File: config.mk
export PLATFORM = asap7
export DESIGN_NAME = count_source
export DESIGN_NICKNAME = d
export VERILOG_FILES = /design/src/rtl/count_source_pkg.sv /design/src/rtl/count_source_bcd_digit.sv /design/src/rtl/count_source.sv
export SDC_FILE = /design/constraint.sdc
export NUM_CORES = 1
export LEC_CHECK = 0
export ABC_CLOCK_PERIOD_IN_PS = 440
export BUFFER_PORTS_ARGS = -buffer_cell BUFx2_ASAP7_75t_R
export CORE_MARGIN = 1
export CORE_UTILIZATION = 30
export CORNER = TC
export DETAILED_ROUTE_END_ITERATION = 10
export PLACE_DENSITY = 0.47
export SKIP_CTS_REPAIR_TIMING = 1
export SYNTH_ARGS = -nofsm -noshare
export SYNTH_HDL_FRONTEND = slang
export SYNTH_HIERARCHICAL = 1
export SYNTH_MINIMUM_KEEP_SIZE = 0
export SYNTH_SLANG_ARGS = --single-unit
File: constraint.sdc
# times in ps, capacitances in fF
create_clock -name clk -period 440 [get_ports clk]
set_input_delay 22 -clock clk [delete_from_list [all_inputs] [get_ports clk]]
set_output_delay 22 -clock clk [all_outputs]
set_load 10 [all_outputs]
File: src/rtl/count_source_pkg.sv
// count_source_pkg
// Shared definitions for the two-digit BCD count source: digit limit,
// controller state encoding and the default prescaler settings.
package count_source_pkg;

  localparam logic [3:0] BCD_MAX            = 4'd9;
  localparam int         PRESCALE_DEFAULT   = 50000;
  localparam int         PRESCALE_W_DEFAULT = 20;

  typedef enum logic [1:0] {
    IDLE  = 2'b00,
    RUN   = 2'b01,
    PAUSE = 2'b10
  } state_t;

endpackage

File: src/rtl/count_source_bcd_digit.sv
// bcd_digit
// One BCD digit (0..9) that steps up or down when enabled and wraps at
// the ends, reporting the wrap as carry (up) or borrow (down).
// Ports:
//   clk   - system clock
//   rst   - synchronous reset, active low
//   en    - step this digit in the current cycle
//   up    - direction of the step: 1 up, 0 down
//   clr   - synchronous clear to 0, wins over en
//   digit - current digit value
//   carry - this step wraps the digit (9->0 up, 0->9 down)
module bcd_digit
  import count_source_pkg::*;
(
  input  logic       clk,
  input  logic       rst,
  input  logic       en,
  input  logic       up,
  input  logic       clr,
  output logic [3:0] digit,
  output logic       carry
);

  always_ff @(posedge clk) begin
    if (!rst) begin
      digit <= 4'd0;
    end else if (clr) begin
      digit <= 4'd0;
    end else if (en) begin
      // Out-of-range codes fold back into 0..9 on the next step.
      if (up) digit <= (digit >= BCD_MAX) ? 4'd0 : digit + 4'd1;
      else    digit <= (digit == 4'd0 || digit > BCD_MAX) ? BCD_MAX : digit - 4'd1;
    end
  end

  assign carry = en & ~clr & (up ? (digit == BCD_MAX) : (digit == 4'd0));

endmodule

File: src/rtl/count_source.sv
// count_source
// Two-digit BCD up/down counter advanced by a free-running prescaler.
// The prescaler only runs in RUN; each terminal count produces Tick and
// steps the digits one cycle later. Update pulses one cycle after the
// displayed digits change.
// Optional macro COUNT_SOURCE_HOLD_EN adds input Hold, which freezes the
// displayed digits while the internal count keeps going.
// Ports:
//   clk      - system clock, rising edge
//   rst      - synchronous reset, active low
//   Enable   - counting permitted while high
//   Up_Down  - direction: 1 up, 0 down (sampled at Tick)
//   Clear    - synchronous clear of both digits and the prescaler
//   Hold     - (COUNT_SOURCE_HOLD_EN only) freeze displayed digits
//   Count_F  - BCD units digit
//   Count_CT - BCD tens digit
//   Tick     - one-cycle pulse at prescaler terminal count in RUN
//   Update   - one-cycle pulse in the cycle after the digits change
//
// state | meaning
// IDLE  | after reset, digits and prescaler at 0, waiting for Enable
// RUN   | prescaler counting, digits step on each Tick
// PAUSE | Enable low, prescaler and digits hold their values
module count_source
  import count_source_pkg::*;
#(
  parameter int PRESCALE   = PRESCALE_DEFAULT,
  parameter int PRESCALE_W = PRESCALE_W_DEFAULT
) (
  input  logic       clk,
  input  logic       rst,
  input  logic       Enable,
  input  logic       Up_Down,
  input  logic       Clear,
`ifdef COUNT_SOURCE_HOLD_EN
  input  logic       Hold,
`endif
  output logic [3:0] Count_F,
  output logic [3:0] Count_CT,
  output logic       Tick,
  output logic       Update
);

  localparam logic [PRESCALE_W-1:0] PRE_TC = PRESCALE_W'(PRESCALE - 1);

  state_t                state;
  state_t                state_nxt;
  logic [PRESCALE_W-1:0] pre_cnt;
  logic                  advance;
  logic                  pre_tc;
  logic [3:0]            units;
  logic [3:0]            tens;
  logic                  units_carry;
  logic                  tens_carry_unused;
  logic [3:0]            prev_f;
  logic [3:0]            prev_ct;

  always_ff @(posedge clk) begin
    if (!rst) state <= IDLE;
    else      state <= state_nxt;
  end

  // Clear freezes the state as well as zeroing the count.
  always_comb begin
    state_nxt = state;
    case (state)
      IDLE:    if (Enable && !Clear)  state_nxt = RUN;
      RUN:     if (!Enable && !Clear) state_nxt = PAUSE;
      PAUSE:   if (Enable && !Clear)  state_nxt = RUN;
      default: state_nxt = IDLE;
    endcase
  end

  always_comb begin
    advance = (state == RUN) && Enable && !Clear;
    pre_tc  = (pre_cnt == PRE_TC);
    Tick    = advance && pre_tc && rst;
  end

  always_ff @(posedge clk) begin
    if (!rst || Clear) begin
      pre_cnt <= '0;
    end else if (advance) begin
      pre_cnt <= pre_tc ? '0 : pre_cnt + PRESCALE_W'(1);
    end
  end

  bcd_digit u_units (
    .clk   (clk),
    .rst   (rst),
    .en    (Tick),
    .up    (Up_Down),
    .clr   (Clear),
    .digit (units),
    .carry (units_carry)
  );

  bcd_digit u_tens (
    .clk   (clk),
    .rst   (rst),
    .en    (units_carry),
    .up    (Up_Down),
    .clr   (Clear),
    .digit (tens),
    .carry (tens_carry_unused)
  );

`ifdef COUNT_SOURCE_HOLD_EN
  logic       hold_q;
  logic [3:0] frz_f;
  logic [3:0] frz_ct;

  // The snapshot tracks the live digits until Hold is registered, so the
  // display freezes on the value shown when Hold was raised and picks up
  // the live value one cycle after Hold falls.
  always_ff @(posedge clk) begin
    if (!rst) begin
      hold_q <= 1'b0;
      frz_f  <= 4'd0;
      frz_ct <= 4'd0;
    end else begin
      hold_q <= Hold;
      if (!hold_q) begin
        frz_f  <= units;
        frz_ct <= tens;
      end
    end
  end

  assign Count_F  = hold_q ? frz_f  : units;
  assign Count_CT = hold_q ? frz_ct : tens;
`else
  assign Count_F  = units;
  assign Count_CT = tens;
`endif

  // Comparing against last cycle's display places Update one cycle after
  // the visible change, and a clear of already-zero digits stays silent.
  always_ff @(posedge clk) begin
    if (!rst) begin
      prev_f  <= 4'd0;
      prev_ct <= 4'd0;
      Update  <= 1'b0;
    end else begin
      prev_f  <= Count_F;
      prev_ct <= Count_CT;
      Update  <= (Count_F != prev_f) || (Count_CT != prev_ct);
    end
  end

endmodule
Yosys cells after proc, flatten, opt, wreduce, memory -nomap -nowiden
Index checks and enable logic that the tools add are counted.
{"block": "word_totals", "regBits": 39, "wordCells": 58}
{"block": "classes", "add_sub_neg": 5, "magnitude_cmp": 4, "n_eq_ne": 8, "mux": 11, "bitwise": 4, "n_reduce_logical": 19}
{"operator": "4-bit 2-to-1 mux", "n": 6}
{"operator": "20-bit by 1-bit adder with 20-bit output, second input constant", "n": 1}
{"operator": "20-bit by 16-bit equality test with 1-bit output, second input constant", "n": 1}
{"operator": "20-bit 2-to-1 mux", "n": 1}
{"operator": "4-bit by 1-bit adder with 4-bit output, second input constant", "n": 2}
{"operator": "4-bit greater-or-equal comparator, second input constant", "n": 2}
{"operator": "4-bit > comparator, second input constant", "n": 2}
{"operator": "4-bit zero test", "n": 2}
{"operator": "4-bit != test", "n": 2}
{"operator": "4-bit by 1-bit subtractor with 4-bit output, second input constant", "n": 2}
{"operator": "1-bit logical AND", "n": 6}
{"operator": "4-bit equality test, second input constant", "n": 1}
{"operator": "1-bit logical OR", "n": 4}
{"operator": "2-bit 2-to-1 mux", "n": 2}
{"operator": "2-bit case mux with 2 select lines", "n": 1}
{"operator": "2-bit OR reduction", "n": 2}
{"operator": "1-bit zero test", "n": 3}
{"operator": "1-bit AND", "n": 2}
{"operator": "2-bit by 1-bit equality test with 1-bit output, second input constant", "n": 1}
{"operator": "2-bit equality test, second input constant", "n": 1}
{"operator": "2-bit zero test", "n": 1}
{"operator": "2-bit by 1-bit != test with 1-bit output, second input constant", "n": 1}
{"operator": "2-bit != test, second input constant", "n": 1}
{"operator": "1-bit NOT", "n": 2}
{"operator": "2 further kinds", "n": 2}

Logic depth before layout (Yosys ltp)
Gate-level depths: netlist (run 1).
{"block": "logic_depth", "ltp_word": 7, "depth_mapped": 13, "mapped_depth_nobuf": 10}

By module
The synthesis (run 1) kept the hierarchy.
{"mod": "count_source", "n_inst": 1, "cells_each": 144, "area_per_inst_um2": 20.864, "seq_area_each_um2": 9.040}
{"mod": "bcd_digit", "n_inst": 2, "cells_each": 51, "area_per_inst_um2": 6.153, "seq_area_each_um2": 1.166}

Worst setup path before layout (run 1)
No wires, ideal clock.
{"block": "synth_timing", "kind": "reg-to-reg", "from": "register pre_cnt[0]", "to": "register u_tens.digit[3]", "setup_time_ps": 5.1, "t_arrival_ps": 465.1, "t_required_ps": 434.9, "slack_ps": -30.2, "path_stages_with_launch": 14, "n_path_buf": 3, "synth_period_minus_slack_ps": 470.2, "path_cell_list": "DFFHQNx1 OR4x1 OR5x1 BUFx6f OR5x1 NOR2x1 BUFx4f AND4x1 OA21x2 BUFx4f INVx2 AO31x2 AO221x1 AND4x2"}
{"block": "synth_via", "elab_chain_cells": 5}
{"element": "start, declared", "line": "count_source.sv:48", "rtl": "logic [PRESCALE_W-1:0] pre_cnt;"}
{"element": "start signal, assigned", "line": "count_source.sv:84", "rtl": "pre_cnt <= pre_tc ? '0 : pre_cnt + PRESCALE_W'(1);"}
{"element": "20-bit by 16-bit equality test with 1-bit output", "line": "count_source.sv:76", "rtl": "pre_tc = (pre_cnt == PRE_TC);"}
{"element": "1-bit logical AND (2 in a row)", "line": "count_source.sv:77", "rtl": "Tick = advance && pre_tc && rst;"}
{"element": "named net Tick", "line": "count_source.sv:40", "rtl": "output logic Tick,"}
{"element": "1-bit AND (2 in a row)", "line": "count_source_bcd_digit.sv:36", "rtl": "assign carry = en & ~clr & (up ? (digit == BCD_MAX) : (digit == 4'd0));"}
{"element": "named net units_carry", "line": "count_source.sv:53", "rtl": "logic units_carry;"}
{"element": "end signal, assigned", "line": "count_source_bcd_digit.sv:31", "rtl": "if (up) digit <= (digit >= BCD_MAX) ? 4'd0 : digit + 4'd1;"}
{"element": "end signal, assigned", "line": "count_source_bcd_digit.sv:32", "rtl": "else digit <= (digit == 4'd0 || digit > BCD_MAX) ? BCD_MAX : digit - 4'd1;"}
{"element": "end, declared", "line": "count_source_bcd_digit.sv:20", "rtl": "output logic [3:0] digit,"}
The timed path passes the listed nets, and every way through them passes these cells.
A chain may end at the register's enable or synchronous reset.

Final worst setup path (run 1)
{"block": "layout_timing", "from": "register pre_cnt[0]", "to": "register u_tens.digit[3]"}
{"block": "layout_via", "elab_chain_cells": 5}
{"element": "20-bit by 16-bit equality test with 1-bit output", "line": "count_source.sv:76"}
{"element": "1-bit logical AND (2 in a row)", "line": "count_source.sv:77"}
{"element": "1-bit AND (2 in a row)", "line": "count_source_bcd_digit.sv:36"}
{"element": "named net units_carry", "line": "count_source.sv:53"}
The timed path passes the listed nets, and every way through them passes these cells.

==> results of run 1 <==
==> final timing paths <==
kind,start,to,slack (ps),depth (start not counted)
setup / recovery,pre_cnt[0]$_SDFFE_PP0P_,u_tens/digit[3]$_SDFFE_PP0P_,34,10
hold reg to reg,state[1]$_SDFFE_PN0P_,state[0]$_SDFFE_PN0P_,67,1
hold / removal,rst,state[1]$_SDFFE_PN0P_,2,2
setup reg to reg,pre_cnt[0]$_SDFFE_PP0P_,u_tens/digit[3]$_SDFFE_PP0P_,34,10
==> worst reg2reg max path: stages (launching register included) <==
cell and delay (ps):
DFFHQNx1 69, OR4x1 39, OR5x1 51, OR5x1 58
NOR2x2 29, AND4x1 37, OA21x2 34, INVx2 18
AO31x2 23, AO221x1 30, AND4x2 18
==> through the flow <==
step                setup TNS (ps)  cell area [µm²]  setup WS [ps]
floorplan                    -3.60             32.9          -3.60
global placement                 0             34.2           46.6
detailed placement               0             34.2           42.0
CTS                              0             35.0           35.1
global route                     0             35.0           19.6
finish                           0             35.0           34.2
==> power breakdown <==
group | switching, mW | leakage (nW) | total [mW] | internal (mW)
registers | 0.000396 | 8.53 | 0.105 | 0.104
clock network | 0.0352 | 0.861 | 0.0613 | 0.0261
logic | 0.00511 | 24.5 | 0.00814 | 0.00301
total | 0.0407 | 33.9 | 0.174 | 0.133
==> metal layers <==
layer / global-route usage, % / up-vias / wire [µm]
M7: 0 / - / 0
M6: 0 / 0 / 0
M5: 0.898 / 0 / 11
M4: 1.55 / 15 / 28
M3: 9.03 / 65 / 254
M2: 9.68 / 1111 / 230
M1: - / 858 / -
==> area by class of cell <==
class / instances / area (µm²)
Sequential cell: 39 / 11.4
Clock buffer: 7 / 0.685
Tap cell: 76 / 2.22
Multi-Input combinational cell: 168 / 18.4
Timing Repair Buffer: 15 / 1.11
Inverter: 20 / 1.08
Fill cell: 531 / 72.0
Clock inverter: 1 / 0.0729
==> registers in the layout (all words and copies together), names as in the netlist <==
register,flops
state,2
prev_ct,4
prev_f,4
u_units/digit,4
u_tens/digit,4
pre_cnt,20
Update,1
==> reports/qor.csv, run 1 <==
metric,value,unit
layout.nets,254,
gp_congestion,0.539,
whs,2.47,ps
clk_path_buf_depth,2,
drtIter0Drc,44,
postRouteWirelength,524,µm
max_freq,2460,MHz
mostFrequentLayoutCell,DFFHQNx1,
dp_cells,318,
cts_tree,done,
dp_hpwl,376,µm
worstMarginPinSlew,111,ps
floorplan.rows,38,
start_kind,flop,
io_buffers,14,
wl_per_cell,1.61,µm
die_area,155,µm²
ant_nets,0,
ir_drop,1.61,mV
io_pins,15,
slew_headroom,65.4,%
track_usage,4.36,%
status,finished clean,
grt_remaining_overflow,0,
period_minus_slack,406,ps
grt_start_max_net_pins,19,
min_path_type,primary input to flop,
dr.pass1.iters,4,
postSynthCellCount,242,
final_cell_mix,"DFFHQNx1 (39), AND2x2 (20), BUFx2 (19), AND3x1 (18)",
finalCritPeriodShare,92.2,%
yosysWarningCount,34,
total_power,174,µW
htree_levels,2,
crit_arrival,460,ps
via_count,2049,
end_kind,flop,
finalSetupViolCount,0,
die_w,12.5,µm
rsz0062_at_grt,no,
stdcell_count,326,
synthToLayoutAreaGrowth,6.67,%
dieHeight,12.5,µm
critPathSlowestCell,DFFHQNx1,
clock_sinks,39,
start_util,30.7,%
worst-path-buf-inv,1,
post-route-drc-count,0,
crit_required,494,ps
slowest_delay,69,ps
crit_family,simple AND/OR/NAND/NOR gates,
syn_area_per_cell,0.135,µm²
hold_violations,0,
grt_pass1_vias,1976,
final_util,32.7,%
drv_cap,0,
slew_viol_final,0,
cts_buffers,5,
p_leak,33.9,nW
clock_latency,54,ps
vias_per_cell,6.29,
crit_fanout,9,
clkTransAtPathRegs,38,ps
cp_cell_sequence,OR4x1 -> OR5x1 -> OR5x1 -> NOR2x2 -> AND4x1 -> OA21x2 -> INVx2 -> AO31x2 -> AO221x1 -> AND4x2,
skew,5.61,ps
power_density,4980,mW/mm²
path_common_cell,OR5x1,
cts_root_buffer,BUFx2,
antenna_cells,0,
worst-setup-path-type,flop to flop,
syn-num-nets,247,
synth_area,32.8,µm²
core,107,µm²
grt_pass1_wl,887,µm
drive_above_1_share,42.4,%
Power figures use the tool's default switching activity.
==> run 2: changes to the inputs <==
- CTS_CLUSTER_DIAMETER: default -> 20
- RECOVER_POWER: default -> 25
==> run 2 against run 1 <==
Utilization shrank 0.16 points; global-route usage is the same; worst hold slack lost 0.32 ps; die area is the same; wire length shrank 0.38%; combinational power is essentially flat; sequential share of layout area grew 0.16 points; setup slack gained 0.30 ps; clock-buffer cell count is the same; largest power group unchanged; highest routed layer unchanged.
==> reports/qor.csv, run 2 (synthesis results as in run 1) <==
metric,value,unit,change
vias_per_cell,6.26,,was 6.29
largest_register_ffs,20,,unchanged
rsz0062_at_grt,no,,unchanged
drv_cap,0,,unchanged
drive_above_1_share,39.2,%,was 42.4%
cts_buffers,5,,unchanged
status,finished clean,,unchanged
m2Wirelength,230,µm,unchanged
power_density,5000,mW/mm²,was 4980 mW/mm²
postRouteWirelength,522,µm,was 524 µm
setup_slack,34.5,ps,was 34.2 ps
worstMarginPinSlew,111,ps,about the same
slew_headroom,65.4,%,about the same
p_leak,33.3,nW,was 33.9 nW
skew,5.60,ps,was 5.61 ps
end_kind,flop,,unchanged
io_buffers,14,,unchanged
cts_root_buffer,BUFx2,,unchanged
clkTransAtPathRegs,38,ps,about the same
die_w,12.5,µm,unchanged
finalCritPeriodShare,92.2,%,about the same
drtIter0Drc,40,,was 44
slew_viol_final,0,,unchanged
cts_tree,done,,unchanged
ir_drop,1.61,mV,about the same
io_pins,15,,unchanged
floorplan.rows,38,,unchanged
cp_cell_sequence,OR4x1 -> OR5x1 -> OR5x1 -> NOR2x2 -> AND4x1 -> OA21x2 -> INVx2 -> AO31x2 -> AO221x1 -> AND4x2,,unchanged
dieHeight,12.5,µm,unchanged
clock_sinks,39,,unchanged
die_area,155,µm²,unchanged
min_path_type,primary input to flop,,unchanged
fillCellCount,535,,was 531
wl_per_cell,1.60,µm,was 1.61 µm
finalSetupViolCount,0,,unchanged
ant_nets,0,,unchanged
post-route-drc-count,0,,unchanged
track_usage,4.36,%,unchanged
grt_remaining_overflow,0,,unchanged
dr.pass1.iters,4,,unchanged
clk_path_buf_depth,2,,unchanged
crit_arrival,460,ps,about the same
slowest_delay,69,ps,about the same
core,107,µm²,unchanged
max_freq,2470,MHz,was 2460 MHz
gp_congestion,0.539,,unchanged
pre_cts_ws,42.0,ps,unchanged
whs,2.15,ps,was 2.47 ps
worst-setup-path-type,flop to flop,,unchanged
crit_family,simple AND/OR/NAND/NOR gates,,unchanged
layout.nets,254,,unchanged
antenna_cells,0,,unchanged
via_count,2041,,"was 2,049"
regArea,11.4,µm²,unchanged
grt_pass1_wl,887,µm,unchanged
dp_hpwl,376,µm,unchanged
path_common_cell,OR5x1,,unchanged
start_kind,flop,,unchanged
wl_m3,252,µm,was 254 µm
crit_required,494,ps,about the same
hold_violations,0,,unchanged
htree_levels,2,,unchanged
multiInputGateArea,18.4,µm²,unchanged
synthToLayoutAreaGrowth,6.14,%,was 6.67%
grt_start_max_net_pins,19,,unchanged
worst-path-buf-inv,1,,unchanged
grt_pass1_vias,1976,,unchanged
final_cell_mix,"DFFHQNx1 (39), AND2x2 (20), BUFx2 (19), INVx1 (18), AND3x1 (18)",,"was DFFHQNx1 (39), AND2x2 (20), BUFx2 (19), AND3x1 (18)"
mostFrequentLayoutCell,DFFHQNx1,,unchanged
critPathSlowestCell,DFFHQNx1,,unchanged
period_minus_slack,405,ps,was 406 ps
largest-register,pre_cnt,,unchanged
crit_fanout,9,,unchanged
wl_m4,27,µm,was 28 µm
start_util,30.7,%,unchanged
final_util,32.5,%,was 32.7%
clock_latency,54,ps,about the same
-- run 2: cell count changes in the layout (fill, tap and decap cells not counted) --
cell	previous run	this run
INVx1	10	18
INVx2	6	2
INVx3	5	1
-- run 2: worst register-to-register path, stage by stage (launching register included) --
cell	delay (ps)
DFFHQNx1	69
OR4x1	39
OR5x1	51
OR5x1	58
NOR2x2	29
AND4x1	36
OA21x2	34
INVx2	18
AO31x2	23
AO221x1	30
AND4x2	18
-- run 2: per-stage QoR --
stage                     area [µm²]  setup TNS, ps  power [mW]  instances
after floorplan                 32.9          -3.60       0.116        242
after global placement          34.2              0       0.118        318
after detailed placement        34.2              0       0.118        318
after CTS                       35.0              0       0.176        326
after global routing            34.8              0       0.179        326
final                           34.8              0       0.174        326
-- run 2: where the power goes --
group | internal, mW | leakage (nW) | switching, mW | total (mW)
logic | 0.00301 | 23.9 | 0.00510 | 0.00813
registers | 0.104 | 8.53 | 0.000396 | 0.105
clock network | 0.0261 | 0.861 | 0.0352 | 0.0613
total | 0.133 | 33.3 | 0.0407 | 0.174
-- run 2: final timing paths --
path / start / end / slack, ps / cells past startpoint
worst min-delay path: rst / state[1]$_SDFFE_PN0P_ / 2 / 2
worst min register to register: state[1]$_SDFFE_PN0P_ / state[0]$_SDFFE_PN0P_ / 67 / 1
worst max register to register: pre_cnt[0]$_SDFFE_PP0P_ / u_tens/digit[3]$_SDFFE_PP0P_ / 35 / 10
worst max-delay path: pre_cnt[0]$_SDFFE_PP0P_ / u_tens/digit[3]$_SDFFE_PP0P_ / 35 / 10
-- run 2: routing by layer --
metal,up-vias,track usage (%),part of all wire [%]
M6,0,0,0
M2,1104,9.68,44
M1,858,-,-
M5,0,0.898,2.1
M7,-,0,0
M4,15,1.55,5.2
M3,64,9.03,48
-- run 2: layout make-up --
type	instances	share of cell area, %
Multi-Input combinational cell	168	53.0
Sequential cell	39	32.7
Tap cell	76	6.37
Timing Repair Buffer	15	3.18
Inverter	20	2.60
Clock buffer	7	1.97
Clock inverter	1	0.209
